## config.mk

```make
export PLATFORM = ihp-sg13g2
export DESIGN_NAME = mem_arbiter
export DESIGN_NICKNAME = d
export VERILOG_FILES = /design/src/rtl/mem_pkg.sv /design/src/rtl/mem_arbiter_load_ext.sv /design/src/rtl/mem_arbiter.sv
export SDC_FILE = /design/constraint.sdc
export NUM_CORES = 1
export LEC_CHECK = 0
export BUFFER_PORTS_ARGS = -buffer_cell sg13g2_buf_4
export CAP_MARGIN = 10
export CORE_MARGIN = 25
export CORE_UTILIZATION = 46
export CTS_BUF_LIST = sg13g2_buf_4
export CTS_CLUSTER_DIAMETER = 100
export CTS_CLUSTER_SIZE = 5
export DETAILED_ROUTE_END_ITERATION = 10
export PLACE_DENSITY = 0.8
export SYNTH_ARGS = -nofsm -noshare
export SYNTH_HDL_FRONTEND = slang
export SYNTH_SLANG_ARGS = --single-unit
```

## constraint.sdc

```tcl
create_clock -name clk -period 0.9 [get_ports clk]
set_clock_uncertainty 0.05 [all_clocks]
set_input_delay 0.09 -clock clk [delete_from_list [all_inputs] [get_ports clk]]
set_output_delay 0.09 -clock clk [all_outputs]
set_load 0.005 [all_outputs]
```

## src/rtl/mem_pkg.sv

```systemverilog
// Shared types for the ktc32 memory path: size/write-enable codes, port ids, arbiter states.
package mem_pkg;
    localparam logic [1:0] SZ_NONE = 2'b00;
    localparam logic [1:0] SZ_BYTE = 2'b01;
    localparam logic [1:0] SZ_HALF = 2'b10;
    localparam logic [1:0] SZ_WORD = 2'b11;

    typedef enum logic {
        PORT_FETCH = 1'b0,
        PORT_DATA  = 1'b1
    } port_e;

    typedef enum logic [1:0] {
        IDLE   = 2'b00,
        ACCESS = 2'b01,
        DONE   = 2'b10
    } state_e;
endpackage

```

## src/rtl/mem_arbiter_load_ext.sv

```systemverilog
// Combinational load size/sign extension from the low bits of a RAM word.
module load_ext
    import mem_pkg::*;
(
    input  logic [31:0] rd,
    input  logic [1:0]  size,
    input  logic        uns,
    output logic [31:0] result
);
    always_comb begin
        result = rd;
        case (size)
            SZ_BYTE: result = {{24{~uns & rd[7]}}, rd[7:0]};
            SZ_HALF: result = {{16{~uns & rd[15]}}, rd[15:0]};
            default: result = rd;
        endcase
    end
endmodule

```

## src/rtl/mem_arbiter.sv

```systemverilog
// Arbitrates the single-port RAM/IO block between instruction fetch and load/store.
// Each granted access runs IDLE -> ACCESS -> DONE, acking in DONE.
module mem_arbiter
    import mem_pkg::*;
#(
    parameter bit ROUND_ROBIN = 1'b1,
    parameter bit RESET_LAST  = 1'b0
) (
    input  logic        clk,
    input  logic        rst,
    input  logic        i_req,
    input  logic [31:0] i_addr,
    output logic        i_ack,
    output logic [31:0] i_rdata,
    input  logic        d_req,
    input  logic        d_we,
    input  logic [1:0]  d_size,
    input  logic        d_unsigned,
    input  logic [31:0] d_addr,
    input  logic [31:0] d_wdata,
    output logic        d_ack,
    output logic [31:0] d_rdata,
    output logic [1:0]  mem_we,
    output logic [31:0] mem_addr,
    output logic [31:0] mem_wd,
    input  logic [31:0] mem_rd
);
    state_e      state;
    port_e       last_port;
    port_e       gnt_port;
    logic        gnt_store;
    logic [1:0]  gnt_size;
    logic        gnt_uns;
    logic [1:0]  we_q;
    logic [31:0] ext_rd;
    logic        grant_data;
    logic [1:0]  d_size_n;

    assign d_size_n = (d_size == SZ_NONE) ? SZ_WORD : d_size;

    // Data wins when alone, when priority is fixed, or when fetch had the last grant.
    assign grant_data = d_req & (~i_req | ~ROUND_ROBIN | (last_port == PORT_FETCH));

    // Reset masks the write strobe so a reset landing in ACCESS never writes.
    assign mem_we = rst ? SZ_NONE : we_q;

    load_ext u_load_ext (
        .rd     (mem_rd),
        .size   (gnt_size),
        .uns    (gnt_uns),
        .result (ext_rd)
    );

    always_ff @(posedge clk) begin
        if (rst) begin
            state     <= IDLE;
            last_port <= port_e'(RESET_LAST);
            gnt_port  <= PORT_FETCH;
            gnt_store <= 1'b0;
            gnt_size  <= SZ_WORD;
            gnt_uns   <= 1'b0;
            we_q      <= SZ_NONE;
            i_ack     <= 1'b0;
            d_ack     <= 1'b0;
            i_rdata   <= '0;
            d_rdata   <= '0;
            mem_addr  <= '0;
            mem_wd    <= '0;
        end else begin
            case (state)
                IDLE: begin
                    i_ack <= 1'b0;
                    d_ack <= 1'b0;
                    if (grant_data) begin
                        state     <= ACCESS;
                        last_port <= PORT_DATA;
                        gnt_port  <= PORT_DATA;
                        gnt_store <= d_we;
                        gnt_size  <= d_size_n;
                        gnt_uns   <= d_unsigned;
                        we_q      <= d_we ? d_size_n : SZ_NONE;
                        mem_addr  <= d_addr;
                        mem_wd    <= d_wdata;
                    end else if (i_req) begin
                        state     <= ACCESS;
                        last_port <= PORT_FETCH;
                        gnt_port  <= PORT_FETCH;
                        gnt_store <= 1'b0;
                        gnt_size  <= SZ_WORD;
                        gnt_uns   <= 1'b0;
                        we_q      <= SZ_NONE;
                        mem_addr  <= i_addr;
                        mem_wd    <= '0;
                    end
                end
                ACCESS: begin
                    state <= DONE;
                    we_q  <= SZ_NONE;
                    if (gnt_port == PORT_FETCH) begin
                        i_ack   <= 1'b1;
                        i_rdata <= mem_rd;
                    end else begin
                        d_ack   <= 1'b1;
                        d_rdata <= gnt_store ? 32'h0 : ext_rd;
                    end
                end
                DONE: begin
                    state <= IDLE;
                    i_ack <= 1'b0;
                    d_ack <= 1'b0;
                end
                default: state <= IDLE;
            endcase
        end
    end
endmodule

```

==> results of run 1 <==
worst max-delay path by stage:
stage	from	endpoint	slack [ns]	depth (start not counted)
2_1_floorplan	state[0]$_SDFFE_PP0P_	d_rdata[16]$_SDFFE_PP0P_	-0.06	7
3_3_place_gp	state[0]$_SDFFE_PP0P_	d_rdata[13]$_SDFFE_PP0P_	-0.12	5
3_5_place_dp	state[0]$_SDFFE_PP0P_	d_rdata[11]$_SDFFE_PP0P_	-0.19	5
4_1_cts	state[1]$_SDFFE_PP0P_	d_rdata[25]$_SDFFE_PP0P_	-0.14	6
5_1_grt	state[0]$_SDFFE_PP0P_	d_rdata[10]$_SDFFE_PP0P_	-0.33	8
6_report	state[1]$_SDFFE_PP0P_	mem_wd[10]$_SDFFE_PP0P_	-0.27	7
logic make-up after synthesis:
family / share of synthesized area [%]
DFF: 58.79
AOI/OAI and AO/OA: 21.92
muxes: 1.253
xor gates and xnor gates: 0.1253
buffers and inverters: 6.046
other: 0.06266
and+or+nand+nor: 11.81
power breakdown:
part           internal, uW  switching (uW)  total (uW)
Clock                  2030            1990        4020
Combinational          2010            1460        3470
Sequential             8870             218        9090
area by class of cell:
type	count	area share (%)
repair buffers	585	40.84
flip-flops and latches	139	30.77
clock inverters	11	0.2655
tie cells	139	4.473
inverters	4	0.09653
multi-input cells	432	20.40
clock buffers	49	3.153
layer usage:
metal	up-vias	share of wire, %	GRT usage, %
Metal4	25	11	2.080
Metal2	4226	50	35.08
Metal3	668	39	19.42
Metal5	-	0.31	0
Metal1	3638	-	-
state kept, by name, summed over array words and instances, names as in the netlist:
| name | cells |
|---|---|
| d_rdata | 32 |
| i_rdata | 32 |
| mem_addr | 32 |
| mem_wd | 32 |
| gnt_size | 2 |
| state | 2 |
| we_q | 2 |
| d_ack | 1 |
| gnt_port | 1 |
| gnt_store | 1 |
| gnt_uns | 1 |
| i_ack | 1 |
per-stage QoR:
step / cells / total power [uW] / utilization, % / TNS, ns
final: 1359 / 16580 / 92.16 / -22.86
after global routing: 1359 / 16980 / 92.16 / -29.64
after CTS: 1336 / 15480 / 86.97 / -12.78
after detailed placement: 1112 / 11200 / 71.65 / -13.20
after global placement: 1112 / 11150 / 71.65 / -9.333
after floorplan: 773 / 9840 / - / -1.125
worst reg2reg max path, stage by stage (launching register included):
cell and delay (ns):
dfrbpq_2 0.21, nor2_2 0.10, buf_2 0.11, nand2b_2 0.09, buf_8 0.11, buf_16 0.08
a22oi_1 0.18, nor2_2 0.11
cells in the final DEF, fill, tap and decap left out, types with 2 or more instances in the layout:
| master | netlist | layout |
|---|---|---|
| a21oi_2 | 0 | 48 |
| nand2b_2 | 2 | 4 |
| dfrbpq_2 | 0 | 72 |
| buf_8 | 9 | 58 |
| o21ai_1 | 68 | 68 |
| nor2b_2 | 0 | 4 |
| nand2_2 | 1 | 59 |
| a22oi_1 | 44 | 44 |
| tiehi | 1 | 139 |
| or2_1 | 2 | 2 |
| a21oi_1 | 92 | 44 |
| inv_1 | 4 | 15 |
| dlygate4sd3_1 | 0 | 137 |
| mux2_1 | 8 | 8 |
| nor2b_1 | 9 | 5 |
| buf_2 | 17 | 30 |
| nand3b_1 | 9 | 9 |
| nand2_1 | 92 | 34 |
| buf_1 | 23 | 70 |
| dfrbpq_1 | 139 | 67 |
| nor2_2 | 5 | 15 |
| buf_4 | 10 | 318 |
| nor2_1 | 45 | 35 |
| buf_16 | 0 | 20 |
| a21o_1 | 48 | 48 |
what timing repair did:
item	CTS	global route
endpoints found under the setup margin	137	199
hold buffers	137	1
pin swaps	53	106
gates cloned	0	0
setup buffers	28	24
gates resized for setup	67	228
endpoints found under the hold margin	135	2
==> metrics.md, run 1 <==
| Metric | Value |
|---|---|
| CP arrival | 1.39 ns |
| Vias in the first global route | 8027 |
| Metal3 Wirelength | 20710 um |
| Syn avg cell area | 18.24 um2 |
| Warnings from Yosys | 1 |
| Worst Hold Depth | 5 |
| IO Pins | 268 |
| Placed cell areas | 17540 um2 |
| Post-route DRC | 0 |
| Top Family by Delay on Critical Path | simple AND/OR/NAND/NOR gates |
| Post-Place Worst Slack | -0.1858 ns |
| Final Max Slew Viols | 0 |
| Die H | 208.7 um |
| Setup violations, final | 140 |
| Die Wd | 208.7 um |
| Failing checks | fanout limit, setup timing |
| Metal2 Wirelength | 26500 um |
| Area Growth Syn to Fin | 94.69% |
| Critical path class | reg2reg |
| Multi-input gate area | 4601 um2 |
| Buf/Inv on CP | 3 |
| # fillers | 528 |
| Post-synth cell types | 26 |
| ANT cells | 0 |
| Top-count cell post-synth | dfrbpq_1 |
| Worst vdd ir | 13.11 mV |
| Outcome | finished, violations left |
| Hold_sp | d_req |
| Post-Synthesis Cells | 635 |
| Worst path slowest cell | dfrbpq_2 |
| Routed wl Metal4 | 6123 um |
| Tap cells | 0 |
| Maximum number of pins on one net before global-route repair | 17 |
| Top_reg_cell synth | dfrbpq_1 |
| Num CTS Buffers | 49 |
| Maximum capacitance violations | 0 |
| Clock tree root buffer cell | buf_4 |
| First-pass GRT wire length | 64950 um |
| Min Tclk post-route | 1.165 ns |
| Routability cong. | 0.6032 |
| Crit-path max cell delay | 0.21 ns |
| Fmax | 0.8583 GHz |
| Port Buffers | 267 |
| Share of cells above drive strength 1 | 46.28% |
| GRT Total Usage | 13.65% |
| Register bit count reported by yosys | 139 |
| Clk Latency, worst-skew pair | 0.41 ns |
| Synth top area cells | dfrbpq_1 (59%), a21oi_1 (7.2%), nand2_1 (5.8%), o21ai_1 (5.3%), a21o_1 (5.3%) |
| Synthesized cell area | 11580 um2 |
| Drt first pass iters | 5 |
| # rows | 41 |
| Sequential cell area | 6940 um2 |
| Hold slack final | 0.03752 ns |
| DR vias | 8557 |
| Leakage power | 0.4347 uW |
| Max-fanout violation count | 1 |
| Clock Path Buffers | 3 |
| Final instance area | 22550 um2 |
| Routed WL per cell | 39.36 um |
| Congestion Overflow GR | 0 |
| Initial antenna violation count | 0 |
| Unrepaired setup endpoints after global routing | true |
| Data required time at the worst endpoint | 1.13 ns |
| ANT nets after route | 0 |
| Nets@finish | 1486 |
| Initial Util | 47.33% |
| Synth top cells by count | dfrbpq_1 (139), a21oi_1 (92), nand2_1 (92), o21ai_1 (68), a21o_1 (48) |
| CP Max Fanout | 7 |
| Cells on worst reg2reg path | 7 |
| Top cell type's share of synthesized area | 58.79% |
| Hold EP | mem_addr[30]$_SDFFE_PP0P_ |
| Reg clk slew, reported paths | 0.05 ns |
| Worst min path class | in2reg |
| Worst setup SP type | flop |
| Detailed Place HPWL | 26330 um |
| H-tree depth | 5 |
| Die Footprint | 43550 um2 |
| Reg2Reg Setup Slack | -0.27 ns |
| Worst path most repeated cell | nor2_2 |
| Synth area leader | dfrbpq_1 |
| Worst relative slew slack | 89.21% |
| Core Area | 24470 um2 |
| Worst setup margin | -0.2650 ns |
| CTS Sinks | 139 |
| Worst Tran Pin Value | 0.2705 ns |
| Period utilization | 129.4% |
| CTS tree | done |
| Pwr dens | 735.0 nW/um2 |
| Worst r2r src | state[1]$_SDFFE_PP0P_ |
| CP cell instances | nor2_2, buf_2, nand2b_2, buf_8, buf_16, a22oi_1, nor2_2 |
| Final wirelength | 53490 um |
| Crit end category | flop |
| Worst R2R End | mem_wd[10]$_SDFFE_PP0P_ |
| Post-synthesis sequential area ratio | 58.79% |
| Final hold viol count | 0 |
| Vias/cell | 6.297 |
| Initial DRC count | 950 |
(Power assumes the default switching activity.)
==> run 2, diff against run 1 <==
Settings changed: CORE_UTILIZATION 46 to 45, CTS_BUF_LIST sg13g2_buf_4 to not set, PLACE_DENSITY 0.8 to 0.79.
==> run 2 against run 1 <==
Against the previous run:
- the flow still finishes with violations (fanout limit, setup timing)
- routed wire length fell by 10%
- maximum frequency rose by 5.6%
- setup slack improved by 0.062 ns
- critical endpoint is now d_rdata[5]$_SDFFE_PP0P_
- cell area rose by 1.0%
- die area rose by 1.7%
- sequential share of layout area fell by 0.85 points
- combinational power fell by 8.6%
- utilization fell by 2.4 points
- largest cell class unchanged
- sequential cell count did not move
- hold slack improved by 0.020 ns
==> metrics.md, run 2 (synthesis gave the netlist of run 1 again) <==
| Metric | Value |
|---|---|
| Outcome | finished, violations left (unchanged) |
| Failing checks | fanout limit, setup timing (unchanged) |
| Nets@finish | 1456 (was 1486) |
| Fmax | 0.9065 GHz (was 0.8583 GHz) |
| Clk Latency, worst-skew pair | 0.38 ns (was 0.41 ns) |
| Worst r2r src | state[1]$_SDFFE_PP0P_ (unchanged) |
| Final Max Slew Viols | 0 (unchanged) |
| Routability cong. | 0.5875 (was 0.6032) |
| Detailed Place HPWL | 26120 um (was 26330 um) |
| Pwr dens | 874.2 nW/um2 (was 735.0 nW/um2) |
| Vias in the first global route | 7775 (was 8027) |
| CP arrival | 1.29 ns (was 1.39 ns) |
| Hold_sp | i_req (was d_req) |
| Min Tclk post-route | 1.103 ns (was 1.165 ns) |
| Clock tree root buffer cell | buf_8 (was buf_4) |
| Congestion Overflow GR | 0 (unchanged) |
| Area Growth Syn to Fin | 96.69% (was 94.69%) |
| DR vias | 8116 (was 8557) |
| Worst min path class | in2reg (unchanged) |
| Final TNS setup | -15.43 ns (was -22.86 ns) |
| Worst vdd ir | 19.26 mV (was 13.11 mV) |
| Num CTS Buffers | 49 (unchanged) |
| Share of cells above drive strength 1 | 39.62% (was 46.28%) |
| Port Buffers | 267 (unchanged) |
| Worst setup margin | -0.2031 ns (was -0.2650 ns) |
| Die Footprint | 44290 um2 (was 43550 um2) |
| GRT Total Usage | 13.06% (was 13.65%) |
| Worst path slowest cell | dfrbpq_2 (unchanged) |
| Initial DRC count | 739 (was 950) |
| Worst R2R End | d_rdata[5]$_SDFFE_PP0P_ (was mem_wd[10]$_SDFFE_PP0P_) |
| Core Area | 25380 um2 (was 24470 um2) |
| Die Wd | 210.5 um (was 208.7 um) |
| Cells on worst reg2reg path | 6 (was 7) |
| # fillers | 613 (was 528) |
| CP cell instances | nand2b_2, buf_1, nor2_2, buf_8, nand3b_1, a21oi_2 (was nor2_2, buf_2, nand2b_2, buf_8, buf_16, a22oi_1, nor2_2) |
| Most common cell after layout, fill and taps aside | buf_4 (unchanged) |
| Data required time at the worst endpoint | 1.09 ns (was 1.13 ns) |
| Clock Path Buffers | 3 (unchanged) |
| Unrepaired setup endpoints after global routing | true (unchanged) |
| Initial Util | 45.65% (was 47.33%) |
| Setup violations, final | 134 (was 140) |
| Worst relative slew slack | 88.44% (was 89.21%) |
| ANT cells | 0 (unchanged) |
| Post-Place Worst Slack | -0.1664 ns (was -0.1858 ns) |
| Max-fanout violation count | 1 (unchanged) |
| Leakage power | 0.4826 uW (was 0.4347 uW) |
| # rows | 42 (was 41) |
| CP Max Fanout | 4 (was 7) |
| First-pass GRT wire length | 64270 um (was 64950 um) |
| Worst Hold Depth | 5 (unchanged) |
| ANT nets after route | 0 (unchanged) |
| Worst Tran Pin Value | 0.2899 ns (was 0.2705 ns) |
| Post-route DRC | 0 (unchanged) |
| Most frequent cells in the layout | buf_4 (273), tiehi (139), dfrbpq_1 (135), dlygate4sd3_1 (135), buf_8 (82) (was buf_4 (318), tiehi (139), dlygate4sd3_1 (137)) |
| IO Pins | 268 (unchanged) |
| Die H | 210.5 um (was 208.7 um) |
| Initial antenna violation count | 0 (unchanged) |
| Hold EP | we_q[0]$_SDFFE_PP0P_ (was mem_addr[30]$_SDFFE_PP0P_) |
| Period utilization | 122.6% (was 129.4%) |
| CTS Sinks | 139 (unchanged) |
| Reg clk slew, reported paths | 0.03 ns (was 0.05 ns) |
| Critical path class | reg2reg (unchanged) |
| Maximum capacitance violations | 0 (unchanged) |
| Vias/cell | 6.102 (was 6.297) |
| H-tree depth | 5 (unchanged) |
| Tap cells | 0 (unchanged) |
| Drt first pass iters | 5 (unchanged) |
| Crit end category | flop (unchanged) |
| Final wirelength | 47970 um (was 53490 um) |
| Routed WL per cell | 36.07 um (was 39.36 um) |
| Final hold viol count | 0 (unchanged) |
| Worst setup SP type | flop (unchanged) |
| Reg2Reg Setup Slack | -0.20 ns (was -0.27 ns) |
| CTS tree | done (unchanged) |
| Maximum number of pins on one net before global-route repair | 17 (unchanged) |
| Crit-path max cell delay | 0.19 ns (was 0.21 ns) |
[run 2: cell count changes in the layout (fill, tap and decap cells not counted), moves of 3 or more]
cell      delta
nor2_2       -3
dfrbpq_1    +68
buf_2        -7
buf_1       -15
nand2_2     -20
buf_16      +16
nor2_1       +3
buf_4       -45
nand2_1     +20
dfrbpq_2    -68
buf_8       +24
[run 2: metal layers]
metal | GRT usage, % | routed length [um] | up-vias
Metal2 | 34.93 | 25760 | 4010
Metal1 | - | - | 3581
Metal5 | 0 | 28 | -
Metal3 | 18.24 | 18220 | 517
Metal4 | 1.041 | 3964 | 8
[run 2: area by class of cell]
| type | instances | area (um2) | share of cell area (%) |
|---|---|---|---|
| repair buffers | 555 | 8845 | 38.82 |
| flip-flops and latches | 139 | 6817 | 29.91 |
| multi-input cells | 432 | 4523 | 19.85 |
| clock buffers | 50 | 1511 | 6.633 |
| tie cells | 139 | 1009 | 4.427 |
| clock inverters | 11 | 59.88 | 0.2628 |
| inverters | 4 | 21.77 | 0.09555 |
[run 2: worst max-delay path by stage]
stage / end / slack, ns / from / cells after the start
2_1_floorplan: d_rdata[16]$_SDFFE_PP0P_ / -0.06 / state[0]$_SDFFE_PP0P_ / 7
6_report: d_rdata[5]$_SDFFE_PP0P_ / -0.20 / state[1]$_SDFFE_PP0P_ / 6
3_5_place_dp: mem_addr[9]$_SDFFE_PP0P_ / -0.17 / gnt_port$_SDFFE_PP0P_ / 7
5_1_grt: mem_addr[31]$_SDFFE_PP0P_ / -0.25 / gnt_port$_SDFFE_PP0P_ / 7
3_3_place_gp: mem_addr[6]$_SDFFE_PP0P_ / -0.13 / gnt_port$_SDFFE_PP0P_ / 7
4_1_cts: mem_addr[24]$_SDFFE_PP0P_ / -0.13 / state[0]$_SDFFE_PP0P_ / 7
[run 2: per-stage QoR]
| stage | hold slack, ns | power, uW | cells | instance area (um2) | utilization, % |
|---|---|---|---|---|---|
| 2_1_floorplan | 0.1435 | 9840 | 773 | 12680 | - |
| 3_3_place_gp | 0.2151 | 11080 | 1100 | 17300 | 68.17 |
| 3_5_place_dp | 0.2170 | 11110 | 1100 | 17300 | 68.17 |
| 4_1_cts | 0.009207 | 19280 | 1309 | 21920 | 86.37 |
| 5_1_grt | 0.05865 | 20400 | 1330 | 22790 | 89.80 |
| 6_report | 0.05766 | 19920 | 1330 | 22790 | 89.80 |
[run 2: power breakdown]
group	switching, uW	total (uW)	internal [uW]
combinational	1310	3170	1860
clock	2400	7710	5320
sequential	189	9040	8850
[run 2: critical path, delay by kind of cell, from the launching register on]
| family | cells | cell delay [ns] |
|---|---|---|
| AOI/OAI and AO/OA | 1 | 0.11 |
| buffers and inverters | 2 | 0.20 |
| and+or+nand+nor | 3 | 0.43 |
| DFF | 1 | 0.19 |
[run 2: timing repair]
action | CTS | global route
hold endpoints to repair | 133 | 1
pin swaps | 57 | 95
hold buffers | 135 | 1
resized for setup | 103 | 98
setup buffers | 21 | 22
setup endpoints to repair | 132 | 138
==> run 3, diff against run 2 <==
Settings changed: CORE_UTILIZATION 45 to 50, PLACE_DENSITY 0.79 to 0.83.
Clock period 0.9 ns to 1.05 ns, I/O delays scaled along.
==> run 3 against run 2 <==
Against the previous run:
- the flow still finishes with violations (fanout limit, setup timing)
- cell area decreased by 4.9%
- critical path depth unchanged
- setup slack improved by 0.042 ns
- via count increased by 10%
==> metrics.md, run 3 (synthesis gave the netlist of run 1 again) <==
| Metric | Value |
|---|---|
| Outcome | finished, violations left (unchanged) |
| Failing checks | fanout limit, setup timing (unchanged) |
| CTS Sinks | 139 (unchanged) |
| Cells on worst reg2reg path | 6 (unchanged) |
| Most frequent cells in the layout | buf_4 (278), tiehi (139), dlygate4sd3_1 (138) (was buf_4 (273), tiehi (139), dfrbpq_1 (135), dlygate4sd3_1 (135), buf_8 (82)) |
| Routability cong. | 0.5875 (unchanged) |
| Final Core Density | 96.87% (was 89.80%) |
| Seq pwr share | 45.5% (was 45.4%) |
| Worst min path class | in2reg (unchanged) |
| Crit end category | flop (unchanged) |
| First-pass GRT wire length | 65680 um (was 64270 um) |
| Routed WL per cell | 42.33 um (was 36.07 um) |
| Pwr dens | 789.0 nW/um2 (was 874.2 nW/um2) |
| Die H | 202.2 um (was 210.5 um) |
| Data required time at the worst endpoint | 1.23 ns (was 1.09 ns) |
| Max-fanout violation count | 1 (unchanged) |
| # fillers | 265 (was 613) |
| Min Tclk post-route | 1.211 ns (was 1.103 ns) |
| Final hold viol count | 0 (unchanged) |
| Post-Place Worst Slack | -0.04630 ns (was -0.1664 ns) |
| CP Max Fanout | 7 (was 4) |
| Area Growth Syn to Fin | 86.97% (was 96.69%) |
| Detailed Place HPWL | 26070 um (was 26120 um) |
| Sw Ratio | 20.92% (was 19.53%) |
| Post-route DRC | 0 (unchanged) |
| Die Wd | 202.2 um (was 210.5 um) |
| H-tree depth | 5 (unchanged) |
| Worst Tran Pin Value | 0.2594 ns (was 0.2899 ns) |
| Core Area | 22360 um2 (was 25380 um2) |
| Part of the power in the clock network | 39.6% (was 38.7%) |
| Metal3 Wirelength | 20560 um (was 18220 um) |
| ANT nets after route | 0 (unchanged) |
| Worst relative slew slack | 89.66% (was 88.44%) |
| Num CTS Buffers | 49 (unchanged) |
| Tap cells | 0 (unchanged) |
| Worst setup margin | -0.1610 ns (was -0.2031 ns) |
| Period utilization | 115.3% (was 122.6%) |
| Routed wl Metal4 | 8480 um (was 3964 um) |
| Worst setup SP type | flop (unchanged) |
| Fmax | 0.8258 GHz (was 0.9065 GHz) |
| Placed cell areas | 16860 um2 (was 17300 um2) |
| Most common cell after layout, fill and taps aside | buf_4 (unchanged) |
| Vias/cell | 6.789 (was 6.102) |
| # rows | 39 (was 42) |
| Vias in the first global route | 7795 (was 7775) |
| Setup violations, final | 114 (was 134) |
| Clk Latency, worst-skew pair | 0.38 ns (about the same) |
| Port Buffers | 267 (unchanged) |
| Unrepaired setup endpoints after global routing | true (unchanged) |
| Sequential cell area | 6819 um2 (was 6817 um2) |
| Net Sw Power | 3575 uW (was 3890 uW) |
| Hold slack final | 0.03129 ns (was 0.05766 ns) |
| Clock tree root buffer cell | buf_8 (unchanged) |
| Final wirelength | 55880 um (was 47970 um) |
| Initial antenna violation count | 0 (unchanged) |
| Nets@finish | 1447 (was 1456) |
| Final instance area | 21660 um2 (was 22790 um2) |
| ANT cells | 0 (unchanged) |
| Multi-input gate area | 4264 um2 (was 4523 um2) |
| IO Pins | 268 (unchanged) |
| CP arrival | 1.39 ns (was 1.29 ns) |
| Initial Util | 51.81% (was 45.65%) |
| Clock Path Buffers | 3 (unchanged) |
| Final TNS setup | -5.510 ns (was -15.43 ns) |
| Drt first pass iters | 5 (unchanged) |
| Reg clk slew, reported paths | 0.03 ns (about the same) |
| Leakage power | 0.3695 uW (was 0.4826 uW) |
| GRT Total Usage | 14.45% (was 13.06%) |
| Die Footprint | 40890 um2 (was 44290 um2) |
| Maximum number of pins on one net before global-route repair | 17 (unchanged) |
| CTS tree | done (unchanged) |
| Initial DRC count | 1302 (was 739) |
| Comb pwr share | 14.9% (was 15.9%) |
| Congestion Overflow GR | 0 (unchanged) |
| Worst vdd ir | 15.87 mV (was 19.26 mV) |
| Metal2 Wirelength | 26820 um (was 25760 um) |
| Maximum capacitance violations | 0 (unchanged) |
| DR vias | 8962 (was 8116) |
| Worst Hold Depth | 4 (was 5) |
| Critical path class | reg2reg (unchanged) |
| Pint | 13520 uW (was 16030 uW) |
| Final Max Slew Viols | 0 (unchanged) |
| Share of cells above drive strength 1 | 33.94% (was 39.62%) |
[run 3: routing by layer]
metal	share of wire, %	track usage [%]
Metal5	0.048	0.1092
Metal4	15	1.742
Metal3	37	19.33
Metal2	48	38.97
[run 3: final cells by class]
class	instances	share of cell area, %
clock buffers	49	6.944
clock inverters	11	0.2764
inverters	4	0.1005
multi-input cells	432	19.69
flip-flops and latches	139	31.48
tie cells	139	4.657
repair buffers	546	36.86
[run 3: path summary, 6_finish.rpt]
check | startpoint | to | slack, ns
setup / recovery | state[1]$_SDFFE_PP0P_ | mem_addr[9]$_SDFFE_PP0P_ | -0.16
hold / removal | rst | i_rdata[5]$_SDFFE_PP0P_ | 0.03
setup reg to reg | state[1]$_SDFFE_PP0P_ | mem_addr[9]$_SDFFE_PP0P_ | -0.16
hold reg to reg | d_rdata[5]$_SDFFE_PP0P_ | d_rdata[5]$_SDFFE_PP0P_ | 0.25
[run 3: critical path: stages (launching register included)]
cell and delay (ns):
dfrbpq_2 0.20, nor2_2 0.11, nor2b_2 0.21, buf_8 0.13, buf_4 0.13, o21ai_1 0.11
a21oi_1 0.12
[run 3: what timing repair did]
item                                   CTS  global route
hold buffers                           138             0
setup endpoints to repair               18           130
endpoints found under the hold margin  136             0
resized for setup                       11           106
cloned                                   0             0
setup buffers                            5            32
pin swaps                                4            32
[run 3: stage by stage]
step / power (uW) / instances
4_1_cts: 16200 / 1291
3_5_place_dp: 9369 / 1089
5_1_grt: 17420 / 1320
3_3_place_gp: 9332 / 1089
6_report: 17090 / 1320
2_1_floorplan: 8417 / 773
[run 3: power groups by stage]
stage	combinational [uW]	clock [uW]	sequential [uW]
4_1_cts	1970	6500	7720
2_1_floorplan	679	0	7740
3_5_place_dp	1600	0	7770
5_1_grt	2660	6980	7780
6_report	2550	6770	7770
3_3_place_gp	1570	0	7760
